## config.mk

```make
export PLATFORM = ihp-sg13g2
export DESIGN_NAME = bus_arbiter_8x1
export DESIGN_NICKNAME = d
export VERILOG_FILES = /design/src/rtl/bus_arbiter_8x1.sv
export SDC_FILE = /design/constraint.sdc
export NUM_CORES = 1
export LEC_CHECK = 0
export BUFFER_PORTS_ARGS = -buffer_cell sg13g2_buf_2
export CAP_MARGIN = 5
export CORE_MARGIN = 20
export CORE_UTILIZATION = 35
export DETAILED_ROUTE_END_ITERATION = 8
export PLACE_DENSITY = 0.78
export SLEW_MARGIN = 10
export SYNTH_ARGS = -nofsm -noshare
export SYNTH_HDL_FRONTEND = slang
export SYNTH_SLANG_ARGS = --single-unit
```

## constraint.sdc

```tcl
create_clock -name clk -period 1.7 [get_ports clk]
set_input_delay 0.085 -clock clk [delete_from_list [all_inputs] [get_ports clk]]
set_output_delay 0.085 -clock clk [all_outputs]
set_load 0.005 [all_outputs]
```

## src/rtl/bus_arbiter_8x1.sv

```systemverilog
// bus_arbiter_8x1: round-robin arbiter for the eight-way 32-bit bus mux.
// One requester at a time owns the mux; the grant ends on done, on request
// withdrawal, or (with ARB_TIMEOUT_EN defined) after MAX_HOLD cycles.
// Every release is followed by one IDLE cycle before the next arbitration.
//
// Handshake: req[k] is a level request; the grant is held while req[k] stays
// high and done is low. done=1 in any GRANT cycle means the consumer took the
// word presented on r during that cycle. Both are sampled on rising edges only.
//
// Optional feature macro: ARB_TIMEOUT_EN (hold-timeout counter and the
// timeout pulse). Without it, grants are unbounded and timeout is tied low.
// busy mirrors the FSM state (high exactly in GRANT).
module bus_arbiter_8x1 #(
    parameter int MAX_HOLD = 15
) (
    input  logic        clk,
    input  logic        reset,
    input  logic [7:0]  req,
    input  logic        done,
    input  logic [31:0] i0,
    input  logic [31:0] i1,
    input  logic [31:0] i2,
    input  logic [31:0] i3,
    input  logic [31:0] i4,
    input  logic [31:0] i5,
    input  logic [31:0] i6,
    input  logic [31:0] i7,
    output logic [31:0] r,
    output logic        s2,
    output logic        s1,
    output logic        s0,
    output logic [7:0]  gnt,
    output logic        busy,
    output logic        timeout
);

    typedef enum logic {ST_IDLE = 1'b0, ST_GRANT = 1'b1} state_t;

    if (MAX_HOLD < 1 || MAX_HOLD > 255) begin : g_bad_max_hold
        $error("MAX_HOLD must be in 1..255");
    end

    state_t      r_state;
    logic [2:0]  r_sel;
    logic [2:0]  r_ptr;
    logic [7:0]  r_gnt;
    logic        r_tout;

    state_t      w_state_nxt;
    logic [2:0]  w_sel_nxt;
    logic [2:0]  w_ptr_nxt;
    logic [7:0]  w_gnt_nxt;
    logic        w_tout_nxt;
    logic [2:0]  w_win;
    logic [2:0]  w_idx;
    logic        w_force;
    logic        w_release;

`ifdef ARB_TIMEOUT_EN
    logic [7:0]  r_hcnt;
    logic [7:0]  w_hcnt_nxt;

    // Forced release: hold limit reached while the grant would otherwise continue.
    always_comb begin
        w_force = (r_state == ST_GRANT) && (r_hcnt == 8'(MAX_HOLD - 1)) &&
                  !done && req[r_sel];
    end
`else
    // No hold limit: grants only end normally.
    always_comb begin
        w_force = 1'b0;
    end
`endif

    // Normal or forced end of the current grant.
    always_comb begin
        w_release = done || !req[r_sel] || w_force;
    end

    // Round-robin pick: scan from ptr+7 down to ptr so the nearest requester wins.
    always_comb begin
        w_win = r_ptr;
        w_idx = r_ptr;
        for (int k = 7; k >= 0; k--) begin
            w_idx = r_ptr + 3'(k);
            if (req[w_idx]) begin
                w_win = w_idx;
            end
        end
    end

    // State register: FSM state plus all registered outputs.
    always_ff @(posedge clk) begin
        if (reset) begin
            r_state <= ST_IDLE;
            r_sel   <= 3'd0;
            r_ptr   <= 3'd0;
            r_gnt   <= 8'd0;
            r_tout  <= 1'b0;
`ifdef ARB_TIMEOUT_EN
            r_hcnt  <= 8'd0;
`endif
        end else begin
            r_state <= w_state_nxt;
            r_sel   <= w_sel_nxt;
            r_ptr   <= w_ptr_nxt;
            r_gnt   <= w_gnt_nxt;
            r_tout  <= w_tout_nxt;
`ifdef ARB_TIMEOUT_EN
            r_hcnt  <= w_hcnt_nxt;
`endif
        end
    end

    // Next-state logic: arbitrate in IDLE, watch for release in GRANT.
    always_comb begin
        w_state_nxt = r_state;
        w_sel_nxt   = r_sel;
        w_ptr_nxt   = r_ptr;
        w_gnt_nxt   = r_gnt;
        w_tout_nxt  = 1'b0;
`ifdef ARB_TIMEOUT_EN
        w_hcnt_nxt  = r_hcnt;
`endif
        case (r_state)
            ST_IDLE: begin
                if (|req) begin
                    w_state_nxt = ST_GRANT;
                    w_sel_nxt   = w_win;
                    w_gnt_nxt   = 8'd1 << w_win;
`ifdef ARB_TIMEOUT_EN
                    w_hcnt_nxt  = 8'd0;
`endif
                end
            end
            ST_GRANT: begin
                if (w_release) begin
                    w_state_nxt = ST_IDLE;
                    w_gnt_nxt   = 8'd0;
                    w_ptr_nxt   = r_sel + 3'd1;
                    w_tout_nxt  = w_force;
                end
`ifdef ARB_TIMEOUT_EN
                else begin
                    w_hcnt_nxt = r_hcnt + 8'd1;
                end
`endif
            end
            default: begin
                w_state_nxt = ST_IDLE;
            end
        endcase
    end

    // Outputs: select lines and mux follow the registered select.
    always_comb begin
        busy         = (r_state == ST_GRANT);
        gnt          = r_gnt;
        timeout      = r_tout;
        {s2, s1, s0} = r_sel;
        case (r_sel)
            3'd0:    r = i0;
            3'd1:    r = i1;
            3'd2:    r = i2;
            3'd3:    r = i3;
            3'd4:    r = i4;
            3'd5:    r = i5;
            3'd6:    r = i6;
            default: r = i7;
        endcase
    end

endmodule

```

## ihp-sg13g2_excerpts/config.mk

```make
# Excerpt of ihp-sg13g2/config.mk
# A value set with ?= is a default, which the design's own settings replace.
export DONT_USE_CELLS += \
sg13g2_lgcp_1 \
sg13g2_sighold \
sg13g2_slgcp_1 \
sg13g2_dfrbp_2
export MIN_ROUTING_LAYER    ?= Metal2
export MAX_ROUTING_LAYER    ?= Metal5
```

## ihp-sg13g2_excerpts/tech.lef

```lef
# Excerpt of ihp-sg13g2/lef/sg13g2_tech.lef
LAYER Metal1
  TYPE ROUTING ;
  DIRECTION HORIZONTAL ;
  PITCH 0.42 ;
  WIDTH 0.16 ;
END Metal1
LAYER Metal2
  TYPE ROUTING ;
  DIRECTION VERTICAL ;
  PITCH 0.48 ;
  WIDTH 0.20 ;
END Metal2
LAYER Metal3
  TYPE ROUTING ;
  DIRECTION HORIZONTAL ;
  PITCH 0.42 ;
  WIDTH 0.20 ;
END Metal3
LAYER Metal4
  TYPE ROUTING ;
  DIRECTION VERTICAL ;
  PITCH 0.48 ;
  WIDTH 0.20 ;
END Metal4
LAYER Metal5
  TYPE ROUTING ;
  DIRECTION HORIZONTAL ;
  PITCH 0.42 ;
  WIDTH 0.20 ;
END Metal5
# Excerpt of ihp-sg13g2/lef/sg13g2_stdcell.lef
SITE CoreSite
  CLASS CORE ;
  SIZE 0.48 BY 3.78 ;
END CoreSite
```

## ihp-sg13g2_excerpts/setRC.tcl

```tcl
# Excerpt of ihp-sg13g2/setRC.tcl
# Resistance in kohm and capacitance in pF, per um of wire. Final timing uses extracted values instead.
set_layer_rc -layer Metal2 -resistance 2.53519E-03 -capacitance 1.69121E-04
set_layer_rc -layer Metal3 -resistance 1.54329E-03 -capacitance 1.82832E-04
set_layer_rc -layer Metal4 -resistance 6.31424E-04 -capacitance 1.66454E-04
set_layer_rc -layer Metal5 -resistance 6.84051E-04 -capacitance 8.57431E-05
set_wire_rc -signal -resistance 2.07259E-03 -capacitance 1.73072E-04
set_wire_rc -clock -resistance 2.48603E-03 -capacitance 1.44812E-04
```

## ihp-sg13g2_excerpts/cells.lib

```liberty
/* An excerpt, not the whole library; the values are those that the flow read. Cells: for some kinds
   of gate, the type with the most total area after synthesis (run 1). It also covers part of the
   worst setup path after layout (run 1). Some of that path's arcs have their delay table, in full.
   Where several tables fit an arc's edges, the slowest sets its delay; tables that set no delay on
   this path are left out. Other cells, attributes and tables are omitted. */
/* ihp-sg13g2/lib/sg13g2_stdcell_typ_1p20V_25C.lib */
library (sg13g2_stdcell_typ_1p20V_25C) {
  delay_model : table_lookup;
  capacitive_load_unit (1,pf);
  leakage_power_unit : "1pW";
  time_unit : "1ns";
  voltage_unit : "1V";
  nom_temperature : 25;
  nom_voltage : 1.2;
  operating_conditions (sg13g2_stdcell_typ_1p20V_25C) {
    process : 1;
    temperature : 25;
    voltage : 1.2;
  }
  lu_table_template (TIMING_DELAY_7x7ds1) {
    variable_1 : input_net_transition;
    variable_2 : total_output_net_capacitance;
  }
  cell (sg13g2_a21oi_1) {
    area : 9.072;
    pin (Y) {
      direction : "output";
      function : "!((A1*A2)+B1)";
      timing () {
        related_pin : "A1";
        timing_sense : negative_unate;
        timing_type : combinational;
        cell_fall (TIMING_DELAY_7x7ds1) {
          index_1 ("0.0186, 0.0966, 0.174, 0.3294, 0.6408, 1.263, 2.5074");
          index_2 ("0.001, 0.0234, 0.039, 0.0648, 0.108, 0.18, 0.3");
          values ( \
            "0.0394872, 0.134277, 0.198303, 0.303911, 0.480465, 0.77393, 1.26324", \
            "0.0686326, 0.176287, 0.240891, 0.346468, 0.522885, 0.816986, 1.30587", \
            "0.0868663, 0.213236, 0.281434, 0.38842, 0.564757, 0.85844, 1.34795", \
            "0.112125, 0.271752, 0.351187, 0.467424, 0.647851, 0.941855, 1.43065", \
            "0.147382, 0.359059, 0.459309, 0.598676, 0.801644, 1.10879, 1.59943", \
            "0.194549, 0.483526, 0.615471, 0.796653, 1.04631, 1.40214, 1.92879", \
            "0.256659, 0.649864, 0.832757, 1.07519, 1.40579, 1.85542, 2.48437" \
          );
        }
      }
    }
    pin (A1) {
      direction : "input";
      capacitance : 0.00301392;
      rise_capacitance : 0.00298592;
      fall_capacitance : 0.00304192;
    }
    pin (A2) {
      direction : "input";
      capacitance : 0.00304949;
      rise_capacitance : 0.00309582;
      fall_capacitance : 0.00300316;
    }
    pin (B1) {
      direction : "input";
      capacitance : 0.00287829;
      rise_capacitance : 0.0029488;
      fall_capacitance : 0.00280779;
    }
  }
  cell (sg13g2_a22oi_1) {
    area : 10.8486;
    cell_leakage_power : 138.865;
    pin (Y) {
      direction : "output";
      function : "!((A1*A2)+(B1*B2))";
    }
    pin (A1) {
      direction : "input";
      capacitance : 0.00310361;
      rise_capacitance : 0.00308057;
      fall_capacitance : 0.00312665;
    }
    pin (A2) {
      direction : "input";
      capacitance : 0.00309569;
      rise_capacitance : 0.00314706;
      fall_capacitance : 0.00304433;
    }
    pin (B1) {
      direction : "input";
      capacitance : 0.00303787;
      rise_capacitance : 0.00317505;
      fall_capacitance : 0.0029007;
    }
    pin (B2) {
      direction : "input";
      capacitance : 0.00301539;
      rise_capacitance : 0.00307879;
      fall_capacitance : 0.002952;
    }
  }
  cell (sg13g2_dfrbpq_1) {
    area : 48.9888;
    cell_leakage_power : 510.516;
    pin (Q) {
      direction : "output";
      function : "IQ";
    }
    pin (CLK) {
      direction : "input";
      capacitance : 0.00276968;
      rise_capacitance : 0.00296935;
      fall_capacitance : 0.00253673;
    }
    pin (D) {
      direction : "input";
      capacitance : 0.00141962;
      rise_capacitance : 0.00140953;
      fall_capacitance : 0.00142972;
    }
    pin (RESET_B) {
      direction : "input";
      capacitance : 0.00508666;
      rise_capacitance : 0.00509659;
      fall_capacitance : 0.00507838;
    }
    ff (IQ,IQN) {
      clear : "RESET_B'";
      clocked_on : "CLK";
      next_state : "D";
    }
  }
  cell (sg13g2_mux4_1) {
    area : 38.1024;
    cell_leakage_power : 464.975;
    pin (X) {
      direction : "output";
      function : "(A0*(!S0*!S1))+(A1*(S0*!S1))+(A2*(!S0*S1))+(A3*(S0*S1))";
      timing () {
        related_pin : "S0";
        timing_sense : negative_unate;
        timing_type : combinational;
        when : "(A2 * !A3 * S1)";
        cell_fall (TIMING_DELAY_7x7ds1) {
          index_1 ("0.0186, 0.0966, 0.174, 0.3294, 0.6408, 1.263, 2.5074");
          index_2 ("0.001, 0.0234, 0.039, 0.0648, 0.108, 0.18, 0.3");
          values ( \
            "0.194835, 0.275779, 0.316005, 0.376246, 0.473544, 0.633285, 0.898353", \
            "0.234428, 0.315231, 0.355565, 0.416041, 0.513167, 0.672991, 0.938279", \
            "0.259685, 0.3404, 0.380296, 0.440952, 0.538142, 0.697789, 0.963171", \
            "0.296848, 0.377372, 0.417106, 0.477745, 0.574825, 0.734406, 0.999884", \
            "0.352369, 0.433161, 0.472763, 0.533236, 0.630368, 0.789764, 1.05485", \
            "0.432988, 0.514317, 0.554269, 0.61458, 0.711835, 0.871289, 1.13639", \
            "0.545097, 0.628162, 0.66899, 0.729649, 0.827378, 0.987331, 1.25271" \
          );
        }
      }
    }
    pin (A0) {
      direction : "input";
      capacitance : 0.0027824;
      rise_capacitance : 0.00282588;
      fall_capacitance : 0.00273892;
    }
    pin (A1) {
      direction : "input";
      capacitance : 0.00275974;
      rise_capacitance : 0.00280055;
      fall_capacitance : 0.00271894;
    }
    pin (A2) {
      direction : "input";
      capacitance : 0.00278105;
      rise_capacitance : 0.0028228;
      fall_capacitance : 0.0027393;
    }
    pin (A3) {
      direction : "input";
      capacitance : 0.00284281;
      rise_capacitance : 0.00288339;
      fall_capacitance : 0.00280222;
    }
    pin (S0) {
      direction : "input";
      capacitance : 0.00824878;
      rise_capacitance : 0.00983066;
      fall_capacitance : 0.0066669;
    }
    pin (S1) {
      direction : "input";
      capacitance : 0.00501805;
      rise_capacitance : 0.0050733;
      fall_capacitance : 0.0049628;
    }
  }
  cell (sg13g2_nand4_1) {
    area : 10.8864;
    cell_leakage_power : 91.5718;
    pin (Y) {
      direction : "output";
      function : "!(A*B*C*D)";
    }
    pin (A) {
      direction : "input";
      capacitance : 0.00287103;
      rise_capacitance : 0.00290247;
      fall_capacitance : 0.00283958;
    }
    pin (B) {
      direction : "input";
      capacitance : 0.00301034;
      rise_capacitance : 0.00310698;
      fall_capacitance : 0.00291369;
    }
    pin (C) {
      direction : "input";
      capacitance : 0.00302907;
      rise_capacitance : 0.00313842;
      fall_capacitance : 0.00291972;
    }
    pin (D) {
      direction : "input";
      capacitance : 0.00299934;
      rise_capacitance : 0.00312127;
      fall_capacitance : 0.00287742;
    }
  }
  cell (sg13g2_o21ai_1) {
    area : 9.072;
    cell_leakage_power : 126.64;
    pin (Y) {
      direction : "output";
      function : "!((A1+A2)*B1)";
    }
    pin (A1) {
      direction : "input";
      capacitance : 0.00337155;
      rise_capacitance : 0.00346418;
      fall_capacitance : 0.00327892;
    }
    pin (A2) {
      direction : "input";
      capacitance : 0.0033406;
      rise_capacitance : 0.00352754;
      fall_capacitance : 0.00315366;
    }
    pin (B1) {
      direction : "input";
      capacitance : 0.00320963;
      rise_capacitance : 0.00329962;
      fall_capacitance : 0.00311964;
    }
  }
  cell (sg13g2_or3_1) {
    area : 12.7008;
    pin (X) {
      direction : "output";
      function : "(A+B+C)";
      timing () {
        related_pin : "B";
        timing_sense : positive_unate;
        timing_type : combinational;
        cell_rise (TIMING_DELAY_7x7ds1) {
          index_1 ("0.0186, 0.0966, 0.174, 0.3294, 0.6408, 1.263, 2.5074");
          index_2 ("0.001, 0.0234, 0.039, 0.0648, 0.108, 0.18, 0.3");
          values ( \
            "0.0619402, 0.128653, 0.172164, 0.243598, 0.363272, 0.562185, 0.893444", \
            "0.100845, 0.168181, 0.211721, 0.283231, 0.402853, 0.602032, 0.933461", \
            "0.126526, 0.195142, 0.23864, 0.310164, 0.429851, 0.628781, 0.960133", \
            "0.163857, 0.234807, 0.278529, 0.349822, 0.469597, 0.668609, 0.99984", \
            "0.215214, 0.293916, 0.336869, 0.407926, 0.527219, 0.72569, 1.05838", \
            "0.282335, 0.375686, 0.420568, 0.491051, 0.610327, 0.807465, 1.13818", \
            "0.368748, 0.485311, 0.533065, 0.603755, 0.722969, 0.921257, 1.25198" \
          );
        }
      }
    }
    pin (A) {
      direction : "input";
      capacitance : 0.00259423;
      rise_capacitance : 0.00260481;
      fall_capacitance : 0.00258366;
    }
    pin (B) {
      direction : "input";
      capacitance : 0.00252763;
      rise_capacitance : 0.00256438;
      fall_capacitance : 0.00249088;
    }
    pin (C) {
      direction : "input";
      capacitance : 0.00240308;
      rise_capacitance : 0.00249939;
      fall_capacitance : 0.00230678;
    }
  }
}
```

# Word-level counts from Yosys, hierarchy flattened
# Cells that the tools add are included.
[op_classes]
multipliers = 0
n_bitwise = 1
eq_ne = 8
n_mux = 33
n_reduce_logical = 7
n_div = 0
n_shift = 1
addsub = 8
order_cmp = 9
[op_table]
columns = ["op", "count"]
rows = [
  ["case mux 32 bit (7 select lines)", 1],
  ["< comparator 3 x 4 -> 1 bit (second input constant)", 9],
  ["binary-select mux 1 bit (select 3 bit)", 9],
  ["two-way mux 3 bit", 8],
  ["two-way mux 8 bit", 2],
  ["case mux 8 bit (2 select lines)", 1],
  ["adder 3 bit (second input constant)", 4],
  ["two-way mux 1 bit", 11],
  ["== test 3 bit (second input constant)", 3],
  ["OR reduction 8 bit", 1],
  ["<< shifter 1 x 3 -> 8 bit (first input constant)", 1],
  ["adder 3 x 1 -> 3 bit (second input constant)", 2],
  ["adder 3 x 2 -> 3 bit (second input constant)", 2],
  ["== test 3 x 2 -> 1 bit (second input constant)", 2],
  ["AND reduction 2 bit", 3],
  ["== test 3 x 1 -> 1 bit (second input constant)", 1],
  ["zero test 3 bit", 1],
  ["inequality test 2 x 1 -> 1 bit (second input constant)", 1],
  ["inequality test 2 bit (second input constant)", 1],
  ["case mux 1 bit (2 select lines)", 1],
  ["zero test 1 bit", 1],
  ["logical OR 1 bit", 1],
  ["NOT 1 bit", 1],
]
[totals]
mem_bits_rw = 0
n_memories = 0
register_bits = 15
mem_bits_ro = 0
latch_bits = 0
out_inout_bits = 45

# Longest topological paths before layout
# Gate-level depths: netlist (run 1).
[depth]
word_depth = 14
depth_mapped = 11
depth_no_buf = 8

# Worst setup path before layout (run 1)
# No wires, ideal clock.
[synth_timing]
path_kind = "register -> register"
from = "reg r_ptr[1]"
to = "reg r_gnt[1], in the netlist gnt[1]"
period_less_slack_ns = 1.470
t_arrival_ns = 1.353
path_stages_with_launch = 11
setup_slack_ns = 0.230
path_cell_list = "dfrbpq_1 > buf_16 > buf_16 > mux2_2 > a221oi_1 > a21o_1 > o21ai_1 > o21ai_1 > a22oi_1 > nor3_1 > a21o_1"
[synth_via]
elab_chain_cells = 14
elab_cells_between_ends = 34
[synth_lines]
columns = ["item", "line_no", "source"]
rows = [
  ["from (decl)", "45", "logic [2:0] r_ptr;"],
  ["from (signal assigned)", "106", "r_ptr <= w_ptr_nxt;"],
  ["adder 3 bit", "85", "w_idx = r_ptr + 3'(k);"],
  ["binary-select mux 1 bit (select 3 bit)", "86", "if (req[w_idx]) begin"],
  ["two-way mux 1 bit (not written as such)", "86", ""],
  ["two-way mux 3 bit (7 in a row)", "86", ""],
  ["two-way mux 3 bit *", "86", ""],
  ["<< shifter 1 x 3 -> 8 bit *", "130", "w_gnt_nxt = 8'd1 << w_win;"],
  ["two-way mux 8 bit *", "127", "if (|req) begin"],
  ["case mux 8 bit (2 select lines) *", "125", "case (r_state)"],
  ["to (signal assigned)", "107", "r_gnt <= w_gnt_nxt;"],
  ["to (decl)", "46", "logic [7:0] r_gnt;"],
]
# Every way passes the cells marked *; elsewhere a longest branch is shown, timed or not. The select of a mux whose other input is x is not followed.
# A chain may end at the register's enable or synchronous reset.

# Worst setup path after layout (run 1)
[layout_timing]
from = "reg r_ptr[1]"
to = "reg r_gnt[2], in the netlist gnt[2]"
# Same word-level chain as after synthesis.

# The excerpt's cells in the synthesized netlist (run 1)
[synth_cells_by_type]
columns = ["cell", "count", "total_area_um2"]
rows = [
  ["a22oi_1", 125, 1356.1],
  ["dfrbpq_1", 15, 734.8],
  ["mux4_1", 16, 609.6],
  ["nand4_1", 29, 315.7],
  ["o21ai_1", 27, 244.9],
  ["a21oi_1", 14, 127.0],
  ["or3_1", 2, 25.4],
  ["types not in the excerpt (25)", 192, 2057.5],
  ["total", 420, 5471.1],
]

# Cell delays on the worst setup path of the routed design (run 1)
# Loads are pin plus wire capacitance. Wire resistance can move a delay away from a plain table lookup.
[layout_launch]
path_kind = "register -> register"
launch_clock_arrival_ns = 0.1894
[layout_arcs]
columns = ["cell", "pins", "edge_in_out", "wire_delay_in_ns", "in_slew_ns", "load_cap_pF", "arc_delay_ns", "out_arrival_ns"]
rows = [
  ["dfrbpq_2", "CLK->Q", "rise->rise", 0.0000, 0.0442, 0.0311, 0.2265, 0.4159],
  ["buf_8", "A->X", "rise->rise", 0.0008, 0.0741, 0.0718, 0.1105, 0.5271],
  ["mux4_1", "S0->X", "rise->fall", 0.0006, 0.0489, 0.0074, 0.2335, 0.7612],
  ["mux2_2", "A0->X", "fall->fall", 0.0001, 0.0503, 0.0166, 0.1609, 0.9222],
  ["nor3_2", "A->Y", "fall->rise", 0.0002, 0.0554, 0.0130, 0.1356, 1.0580],
  ["or3_1", "B->X", "rise->rise", 0.0002, 0.1157, 0.0038, 0.1156, 1.1737],
  ["a21oi_1", "A1->Y", "rise->fall", 0.0000, 0.0293, 0.0074, 0.0710, 1.2447],
  ["a21o_1", "B1->X", "fall->fall", 0.0000, 0.0644, 0.0085, 0.1309, 1.3757],
  ["or3_1", "B->X", "fall->fall", 0.0001, 0.0425, 0.0099, 0.1665, 1.5422],
  ["o21ai_1", "A1->Y", "fall->rise", 0.0001, 0.0538, 0.0056, 0.1120, 1.6543],
]
[layout_capture]
t_arrival_ns = 1.6544
required_time_ns = 1.7444
setup_slack_ns = 0.0900

==> flow_summary.json, run 1 <==
{
  "status": "completed",
  "antenna_found_initial": 0,
  "drc": 0,
  "grt_pass1_vias": 4780,
  "startpoint_type": "flop",
  "critPathArrivalTime_ns": 1.65,
  "max_stage_delay_ns": 0.23,
  "syn_area_um2": 5480,
  "insertion_delay_ns": 0.19,
  "combPwrFrac_pct": 67.8,
  "crit_fanout": 7,
  "fin_crit_sh_pct": 94.7,
  "worst_pin_slew_ns": 0.418,
  "pwr-share-seq_pct": 23.6,
  "max-vdd-ir-drop_uv": 10500,
  "ys_seq_area_share_pct": 13.4,
  "yosysTopAreaCell": "a22oi_1",
  "ys_ff_latch": 15,
  "wire_per_inst_um": 36.7,
  "cts_max_level": 2,
  "rsz0062_at_grt": "true",
  "synth_top_area_share_pct": 24.8,
  "coreArea_um2": 15100,
  "dp_hpwl_mm": 25.6,
  "tritoncts": "done",
  "row_count": 32,
  "grt_overflow_total": 0,
  "die_h_um": 165,
  "clock-sinks": 15,
  "p_sw_mw": 0.931,
  "p_per_area_nw_per_um2": 280,
  "finalClockSkew_ns": 0.00911,
  "synthMostInstantiatedCell": "a22oi_1",
  "clock_path_buffers": 2,
  "slew_headroom_pct": 83.3,
  "path_clk_slew_ns": 0.04,
  "cts_made_buffers": 5,
  "initial_core_util_pct": 36.3,
  "worstPathCellList": "buf_8 > mux4_1 > mux2_2 > nor3_2 > or3_1 > a21oi_1 > a21o_1 > or3_1 > o21ai_1",
  "fin_cells": 784,
  "nFillCells": 856,
  "clkPwrFrac_pct": 8.5,
  "crit_type": "flop to flop",
  "cpMostUsedCell": "or3_1",
  "postRouteAntennaNets": 0,
  "internal_power_mw": 1.50,
  "nets": 1052,
  "drtIter0Drc": 378,
  "io_pins": 312,
  "multiInputGateArea_um2": 4080,
  "drv_cap": 0,
  "synth_area_leaders": "a22oi_1 (25%), dfrbpq_1 (13%), mux4_1 (11%), nand4_1 (5.8%), mux2_1 (4.6%)",
  "design_area_um2": 8680,
  "placed_cells": 775,
  "yosys-top-cells-count": "a22oi_1 (125), buf_1 (30), nand4_1 (29), nor2_1 (29), o21ai_1 (27)",
  "avgSynthCellArea_um2": 13.0,
  "power.total_mw": 2.43,
  "min_period_ns": 1.61,
  "cts_root_buf": "buf_4",
  "yosysWarningCount": 1,
  "synth_cell_types": 32,
  "portBuffers": 310,
  "cp.required_ns": 1.74,
  "vias": 5195,
  "final-seq-area_um2": 742,
  "rrSetupSlack_ns": 0.09,
  "grt_max_degree": 9,
  "placed_area_um2": 8470,
  "tap_cells": 0,
  "wl_mm": 28.8,
  "cp_slowest_cell": "dfrbpq_2",
  "final_max_slew_viol_count": 0,
  "synth_cells": 420,
  "leakage_nw": 463,
  "hold_viol_final": 0,
  "synth_ff_type": "dfrbpq_1",
  "min_path_type": "primary input to flop",
  "cp-end-kind": "flop",
  "p_sw_share_pct": 38.3,
  "grt_pass1_wl_mm": 38.9,
  "drv_fanout": 0,
  "fmax_mhz": 621,
  "drt_pass1_iterations": 5,
  "antenna_cells": 0,
  "die_w_um": 165,
  "via_per_inst": 6.63,
  "track_usage_pct": 13.1,
  "drive_above_1_share_pct": 46.3,
  "tns_ns": 0,
  "finalSetupViolations": 0,
  "dieArea_um2": 27300,
  "gp_congestion": 0.610,
  "area_growth_pct": 58.6
}
==> path summary, 6_finish.rpt <==
check	to	cells after the start	from
max	gnt[2]	9	r_ptr[1]
max reg2reg	gnt[2]	9	r_ptr[1]
min reg2reg	gnt[0]	2	gnt[0]
min	r_ptr[2]	2	reset
==> cells in the final DEF (no fill, tap or decap) <==
cell type	n
xnor2_1	2
tiehi	15
nor2_1	29
nand3_1	3
buf_4	9
a21o_1	7
nor2b_1	8
and2_1	11
or3_1	2
a221oi_1	9
a22oi_1	125
mux4_1	16
dfrbpq_2	4
and2_2	1
a21oi_2	2
inv_1	6
nor3_1	5
nand4_1	29
tielo	1
inv_2	3
nor2b_2	2
mux2_1	14
buf_1	55
nand3b_1	2
o21ai_1	27
a21oi_1	13
or2_1	2
nand2b_1	7
buf_2	328
buf_8	8
and3_1	1
mux2_2	3
nand2b_2	1
nor3_2	2
nand2_1	21
dfrbpq_1	11
==> power groups by stage <==
| stage | clock network, mW | logic [mW] | registers, mW |
|---|---|---|---|
| 2_1_floorplan | 0 | 0.919 | 0.556 |
| 3_3_place_gp | 0 | 1.55 | 0.575 |
| 3_5_place_dp | 0 | 1.58 | 0.578 |
| 4_1_cts | 0.213 | 1.59 | 0.573 |
| 5_1_grt | 0.233 | 1.76 | 0.580 |
| 6_report | 0.207 | 1.65 | 0.574 |
==> what timing repair did <==
item	in CTS	in global routing
hold endpoints to repair	0	0
hold buffers	0	0
gates resized for setup	2	28
setup buffers	0	3
pin swaps	0	13
endpoints found under the setup margin	15	39
==> flip-flops by register name, indices dropped and copies added, names as in the netlist <==
register and cells:
busy 1, r_ptr 3, gnt 8, r_sel 3
==> stage by stage <==
step	setup WS, ns	hold slack, ns	util (%)
finish	0.0900	0.0898	57.5
global route	-0.0399	0.0899	57.5
CTS	0.0150	0.0831	56.6
detailed placement	0.0182	0.275	56.1
global placement	0.105	0.276	56.1
floorplan	0.230	0.246	-
==> layer usage <==
layer   vias up  track usage, %  wire length, um
Metal1     2416               -                -
Metal2     2405            32.3            12700
Metal3      370            19.6            13200
Metal4        4            2.35             2880
Metal5        -               0               12
==> final cells by class <==
type                       count  share of cell area, %
tie                           16                   1.34
clock inverter                 1                 0.0627
clock buffer                   5                  0.836
sequential                    15                   8.55
inverter                       8                  0.564
multi-input combinational    344                   46.9
timing repair buffer         395                   41.7
==> kinds of logic (layout without fill, tap and decap cells) <==
family / Yosys count / count (layout) / synth area share (%)
compound gates: 183 / 183 / 35.9
simple gates: 126 / 126 / 20.5
buf+inv: 59 / 409 / 12.5
mux: 33 / 33 / 16.9
flops: 15 / 15 / 13.4
other cells: 2 / 16 / 0.265
xor+xnor: 2 / 2 / 0.531
==> worst max-delay path: cells and delay by family, from the launching register on <==
family	cells	cell delay, ns
AOI/OAI and AO/OA	3	0.31
buffers and inverters	1	0.11
DFF	1	0.23
muxes	2	0.39
and+or+nand+nor	3	0.43
(Power assumes the default switching activity.)
==> run 2, diff against run 1 <==
--- a/config.mk
+++ b/config.mk
@@ -5,12 +5,13 @@
 export SDC_FILE = /design/constraint.sdc
 export NUM_CORES = 1
 export LEC_CHECK = 0
+export ABC_AREA = 1
 export BUFFER_PORTS_ARGS = -buffer_cell sg13g2_buf_2
 export CAP_MARGIN = 5
 export CORE_MARGIN = 20
 export CORE_UTILIZATION = 35
 export DETAILED_ROUTE_END_ITERATION = 8
-export PLACE_DENSITY = 0.78
+export PLACE_DENSITY = 0.83
 export SLEW_MARGIN = 10
 export SYNTH_ARGS = -nofsm -noshare
 export SYNTH_HDL_FRONTEND = slang
==> flow_summary.json, run 2 <==
{
  "status": "completed",
  "finalSetupViolations": 0,
  "area_growth_pct": 74.2,
  "placed_cells": 775,
  "die_w_um": 154,
  "yosysWarningCount": 1,
  "fin_cells": 796,
  "rrSetupSlack_ns": 0.04,
  "io_pins": 312,
  "synth_mux_area_share_pct": 0,
  "wire_per_inst_um": 33.8,
  "finalClockSkew_ns": 0.00213,
  "vias": 5237,
  "clock_path_buffers": 2,
  "critPathBufInv": 4,
  "final_max_slew_viol_count": 0,
  "hold_start": "reset",
  "path_delay_family": "simple AND/OR/NAND/NOR gates",
  "cp.required_ns": 1.76,
  "hold_depth": 2,
  "grt_max_degree": 9,
  "path_clk_slew_ns": 0.04,
  "p_per_area_nw_per_um2": 365,
  "row_count": 29,
  "track_usage_pct": 14.5,
  "nets": 1064,
  "drive_above_1_share_pct": 44.6,
  "antenna_found_initial": 0,
  "gp_congestion": 0.725,
  "synth_cells": 427,
  "holdWs_ns": 0.0320,
  "synth_compound_area_share_pct": 36.5,
  "initial_core_util_pct": 36.3,
  "drt_pass1_iterations": 4,
  "tap_cells": 0,
  "dieArea_um2": 23600,
  "portBuffers": 310,
  "holdBufCountCts": 0,
  "min_path_type": "primary input to flop",
  "hold_viol_final": 0,
  "synthMostInstantiatedCell": "a22oi_1",
  "tritoncts": "done",
  "yosysTopAreaCell": "a22oi_1",
  "cts_max_level": 2,
  "largest_reg_flops": 8,
  "grt_pass1_vias": 4773,
  "layout_common_cells": "buf_2 (317), a22oi_1 (129), nand2_1 (62)",
  "synthSimpleGateAreaFrac_pct": 35.1,
  "drv_fanout": 0,
  "postRouteAntennaNets": 0,
  "fmax_mhz": 601,
  "max-vdd-ir-drop_uv": 9720,
  "critPathArrivalTime_ns": 1.72,
  "hold_path_end": "gnt[3]",
  "leakage_nw": 335,
  "placed_area_um2": 7600,
  "fin_crit_sh_pct": 97.8,
  "synth_ff_type": "dfrbpq_1",
  "grt_pass1_wl_mm": 37.8,
  "min_period_ns": 1.66,
  "avgSynthCellArea_um2": 10.6,
  "coreArea_um2": 12400,
  "antenna_cells": 0,
  "yosys-top-cells-count": "a22oi_1 (129), nand2_1 (67), nor2_1 (41)",
  "synth_xor_area_share_pct": 2.26,
  "dp_hpwl_mm": 23.7,
  "ys_seq_area_share_pct": 16.3,
  "ff2ff_path_depth": 17,
  "cts_root_buf": "buf_4",
  "synth_cell_types": 26,
  "cp-end-kind": "flop",
  "grt_overflow_total": 0,
  "mostFrequentLayoutCell": "buf_2",
  "drv_cap": 0,
  "ys_ff_latch": 15,
  "via_per_inst": 6.58,
  "synth_area_leaders": "a22oi_1 (31%), dfrbpq_1 (16%), nand2_1 (11%), nand4_1 (8.9%), nor2_1 (6.6%)",
  "design_area_um2": 7860,
  "synth_top_area_share_pct": 31.1,
  "rsz0062_at_grt": "true",
  "regToRegStartpoint": "r_ptr[0]",
  "crit_type": "flop to flop",
  "syn_area_um2": 4510,
  "crit_fanout": 8,
  "worstPathCellList": "buf_4 > nand2_1 > nand2_1 > inv_1 > o21ai_1 > nor2_2 > nor2_2 > buf_1 > nand3_1 > nand2_1 > nand2_2 > nand2_2 > nand2_2 > nand2_2 > buf_1 > nand4_1 > a21oi_1",
  "wl_mm": 26.9,
  "drtIter0Drc": 467,
  "insertion_delay_ns": 0.18,
  "cpMostUsedCell": "nand2_2",
  "drc": 0,
  "synth_comb_area_leader": "compound AO/OA/AOI/OAI gates",
  "cp_slowest_cell": "dfrbpq_2",
  "worst_pin_slew_ns": 0.332,
  "r2r-end": "gnt[1]",
  "startpoint_type": "flop",
  "clock-sinks": 15,
  "slew_headroom_pct": 86.8,
  "max_stage_delay_ns": 0.23,
  "cts_made_buffers": 5,
  "die_h_um": 154,
  "yosys_area_um2": 4510
}
[run 2: cell types whose count changed after synthesis, sizes merged, moves of 14 or more]
cell	change
buf	-20
o21ai	-20
nand2	+55
mux2	-17
nor2	+15
inv	+23
mux4	-16
nand3	+14
[run 2: report_power, final]
| part | switching (mW) | internal [mW] | total, mW |
|---|---|---|---|
| logic | 1.16 | 0.896 | 2.06 |
| clock network | 0.0861 | 0.109 | 0.196 |
| registers | 0.0468 | 0.568 | 0.615 |
| total | 1.30 | 1.57 | 2.87 |
[run 2: how the worst max path moves through the flow]
| stage | from | end | slack, ns | cells after the start |
|---|---|---|---|---|
| 2_1_floorplan | r_ptr[0] | gnt[0] | 0.26 | 17 |
| 3_3_place_gp | r_ptr[0] | gnt[0] | 0.05 | 16 |
| 3_5_place_dp | r_ptr[0] | gnt[0] | -0.06 | 16 |
| 4_1_cts | r_ptr[0] | gnt[7] | 0.002 | 15 |
| 5_1_grt | r_ptr[0] | gnt[6] | -0.11 | 15 |
| 6_report | r_ptr[0] | gnt[1] | 0.04 | 17 |
[run 2: layout make-up]
cell class,instances,area [um2]
fill,715,4560
clock buffer,5,72.6
clock inverter,1,5.44
sequential,15,738
tie,16,116
timing repair buffer,380,3360
inverter,31,174
multi-input combinational,348,3390
[run 2: metal layers]
| layer | track usage (%) | wire length, um | vias to the layer above |
|---|---|---|---|
| Metal1 | - | - | 2349 |
| Metal2 | 36.1 | 12700 | 2490 |
| Metal3 | 21.9 | 11600 | 384 |
| Metal4 | 1.86 | 2510 | 14 |
| Metal5 | 0.210 | 166 | - |
[run 2: worst reg2reg max path: stages, from the launching register on]
cell	delay (ns)
dfrbpq_2	0.23
buf_4	0.13
nand2_1	0.06
nand2_1	0.05
inv_1	0.03
o21ai_1	0.12
nor2_2	0.08
nor2_2	0.09
buf_1	0.09
nand3_1	0.10
nand2_1	0.07
nand2_2	0.05
nand2_2	0.04
nand2_2	0.05
nand2_2	0.06
buf_1	0.08
nand4_1	0.12
a21oi_1	0.08
[run 2: per-stage QoR]
step                      utilization, %  TNS [ns]  total power, mW  setup WS [ns]
after floorplan                        -         0             1.62          0.257
after global placement              61.2         0             2.47         0.0495
after detailed placement            61.2    -0.213             2.52        -0.0572
after CTS                           62.0         0             2.74        0.00186
after global routing                63.3    -0.668             3.08         -0.108
final                               63.3         0             2.87         0.0372
[run 2: logic make-up after synthesis]
group                  count (synthesis)
AND/OR/NAND/NOR                      185
AO/OA/AOI/OAI                        156
buffers and inverters                 62
flip-flops                            15
XOR/XNOR                               7
other                                  2
[run 2: timing repair]
item                       CTS  global route
gates cloned                 0             0
pin swaps                    2            17
resized for setup            3            18
hold endpoints to repair     0             0
setup buffers                2            13
setup endpoints to repair   10            15
==> run 3, diff against run 2 <==
--- a/config.mk
+++ b/config.mk
@@ -5,13 +5,13 @@
 export SDC_FILE = /design/constraint.sdc
 export NUM_CORES = 1
 export LEC_CHECK = 0
-export ABC_AREA = 1
+export ABC_AREA = 0
 export BUFFER_PORTS_ARGS = -buffer_cell sg13g2_buf_2
 export CAP_MARGIN = 5
 export CORE_MARGIN = 20
 export CORE_UTILIZATION = 35
 export DETAILED_ROUTE_END_ITERATION = 8
-export PLACE_DENSITY = 0.83
+export PLACE_DENSITY = 0.81
 export SLEW_MARGIN = 10
 export SYNTH_ARGS = -nofsm -noshare
 export SYNTH_HDL_FRONTEND = slang
==> constraint.sdc (replaced) <==
create_clock -name clk -period 1.5 [get_ports clk]
set_input_delay 0.075 -clock clk [delete_from_list [all_inputs] [get_ports clk]]
set_output_delay 0.075 -clock clk [all_outputs]
set_load 0.005 [all_outputs]
==> flow_summary.json, run 3 (synthesized netlist as in run 1, its figures left out) <==
{
  "coreArea_um2": 15100,
  "slew_headroom_pct": 87.5,
  "wire_per_inst_um": 35.4,
  "drt_pass1_iterations": 4,
  "finalClockSkew_ns": 0.00659,
  "p_per_area_nw_per_um2": 315,
  "fin_cells": 818,
  "max-vdd-ir-drop_uv": 4090,
  "hold_path_end": "r_sel[2]",
  "path_clk_slew_ns": 0.04,
  "cts_made_buffers": 5,
  "fin_ws_ns": -0.122,
  "via_per_inst": 6.47,
  "clock_path_buffers": 2,
  "grt_overflow_total": 0,
  "ff2ff_path_depth": 11,
  "min_path_type": "primary input to flop",
  "placed_cells": 800,
  "vias": 5290,
  "hold_viol_final": 0,
  "min_period_ns": 1.62,
  "drv_cap": 0,
  "failed_checks": "setup timing",
  "rsz0062_at_grt": "true",
  "die_h_um": 165,
  "layout_common_cells": "buf_2 (338), a22oi_1 (125), buf_1 (77)",
  "dp_hpwl_mm": 25.7,
  "grt_max_degree": 9,
  "largest_reg_flops": 8,
  "leakage_nw": 443,
  "status": "finished, violations left",
  "area_growth_pct": 65.9,
  "dieArea_um2": 27300,
  "worstPathCellList": "buf_8 > buf_2 > nor2b_2 > buf_1 > a221oi_1 > o21ai_1 > nor2b_2 > xnor2_1 > nand2b_1 > a21oi_2 > a21o_1",
  "fmax_mhz": 617,
  "cpMostUsedCell": "nor2b_2",
  "clock-sinks": 15,
  "cts_max_level": 2,
  "holdBufCountCts": 0,
  "drtIter0Drc": 406,
  "cp_slowest_cell": "dfrbpq_2",
  "gp_congestion": 0.595,
  "portBuffers": 310,
  "mostFrequentLayoutCell": "buf_2",
  "rrSetupSlack_ns": -0.12,
  "crit_type": "flop to flop",
  "multiInputGateArea_um2": 4140,
  "postRouteAntennaNets": 0,
  "path_delay_family": "compound AO/OA/AOI/OAI gates",
  "final_max_slew_viol_count": 0,
  "antenna_cells": 0,
  "r2r-end": "gnt[1]",
  "drc": 0,
  "tap_cells": 0,
  "hold_start": "reset",
  "dp_slack_ns": -0.115,
  "drv_fanout": 0,
  "hold_depth": 2,
  "startpoint_type": "flop",
  "final-seq-area_um2": 746,
  "wl_mm": 29.0,
  "max_stage_delay_ns": 0.23,
  "power.total_mw": 2.86,
  "nets": 1086,
  "critPathArrivalTime_ns": 1.69,
  "finalSetupViolations": 11,
  "grt_pass1_vias": 4868,
  "fin_crit_sh_pct": 108,
  "grt_pass1_wl_mm": 38.5,
  "initial_core_util_pct": 36.3,
  "row_count": 32,
  "track_usage_pct": 12.9,
  "cp-end-kind": "flop",
  "worst_pin_slew_ns": 0.313,
  "tritoncts": "done",
  "crit_fanout": 8,
  "regToRegStartpoint": "r_ptr[1]",
  "die_w_um": 165,
  "antenna_found_initial": 0,
  "cp.required_ns": 1.56,
  "io_pins": 312,
  "nFillCells": 845,
  "drive_above_1_share_pct": 47.7,
  "insertion_delay_ns": 0.18,
  "critPathBufInv": 3,
  "cts_root_buf": "buf_4"
}
run 3: cell count changes in the layout (fill, tap and decap cells not counted), sizes merged, moves of 9 or more:
cell,previous run,this run
a221oi,0,9
and2,0,12
buf,385,434
inv,32,9
mux2,0,17
mux4,0,16
nand2,76,21
nand3,17,3
nor2,44,29
nor2b,1,10
o21ai,7,27
run 3: worst max path at each step:
stage                         from  endpoint  slack [ns]  cells after the start
final                     r_ptr[1]    gnt[1]       -0.12                     11
after global placement    r_ptr[1]    gnt[1]       -0.05                      9
after global routing      r_ptr[1]    gnt[1]       -0.22                     11
after detailed placement  r_ptr[2]    gnt[3]       -0.12                      9
after CTS                 r_ptr[1]    gnt[6]       -0.08                     10
after floorplan           r_ptr[1]    gnt[1]        0.03                     10
run 3: through the flow:
stage / hold WS, ns / setup TNS (ns) / area (um2) / utilization (%)
floorplan: 0.228 / 0 / 5580 / -
global placement: 0.246 / -0.206 / 8690 / 57.5
detailed placement: 0.254 / -0.951 / 8690 / 57.5
CTS: 0.0540 / -0.494 / 8920 / 59.1
global route: 0.0667 / -1.92 / 9080 / 60.2
finish: 0.0707 / -0.931 / 9080 / 60.2
run 3: what timing repair did:
action,4_1_cts,5_1_grt
gates resized for setup,22,28
setup endpoints to repair,37,42
pin swaps,16,13
setup buffers,4,8
run 3: report_power, final:
group | switching [mW] | internal (mW)
combinational | 0.940 | 1.05
clock | 0.102 | 0.124
sequential | 0.0368 | 0.611
total | 1.08 | 1.79
run 3: area by class of cell:
class	count	share of cell area, %
Multi-Input combinational cell	344	45.5
Clock inverter	1	0.0599
Timing Repair Buffer	429	43.6
Clock buffer	5	0.799
Tie cell	16	1.28
Sequential cell	15	8.21
Inverter	8	0.519
run 3: per-layer routing:
metal	track usage (%)	wire length [um]	up-vias
Metal1	-	-	2489
Metal2	32.1	13000	2444
Metal3	19.4	13200	340
Metal4	1.82	2670	17
Metal5	0	67	-
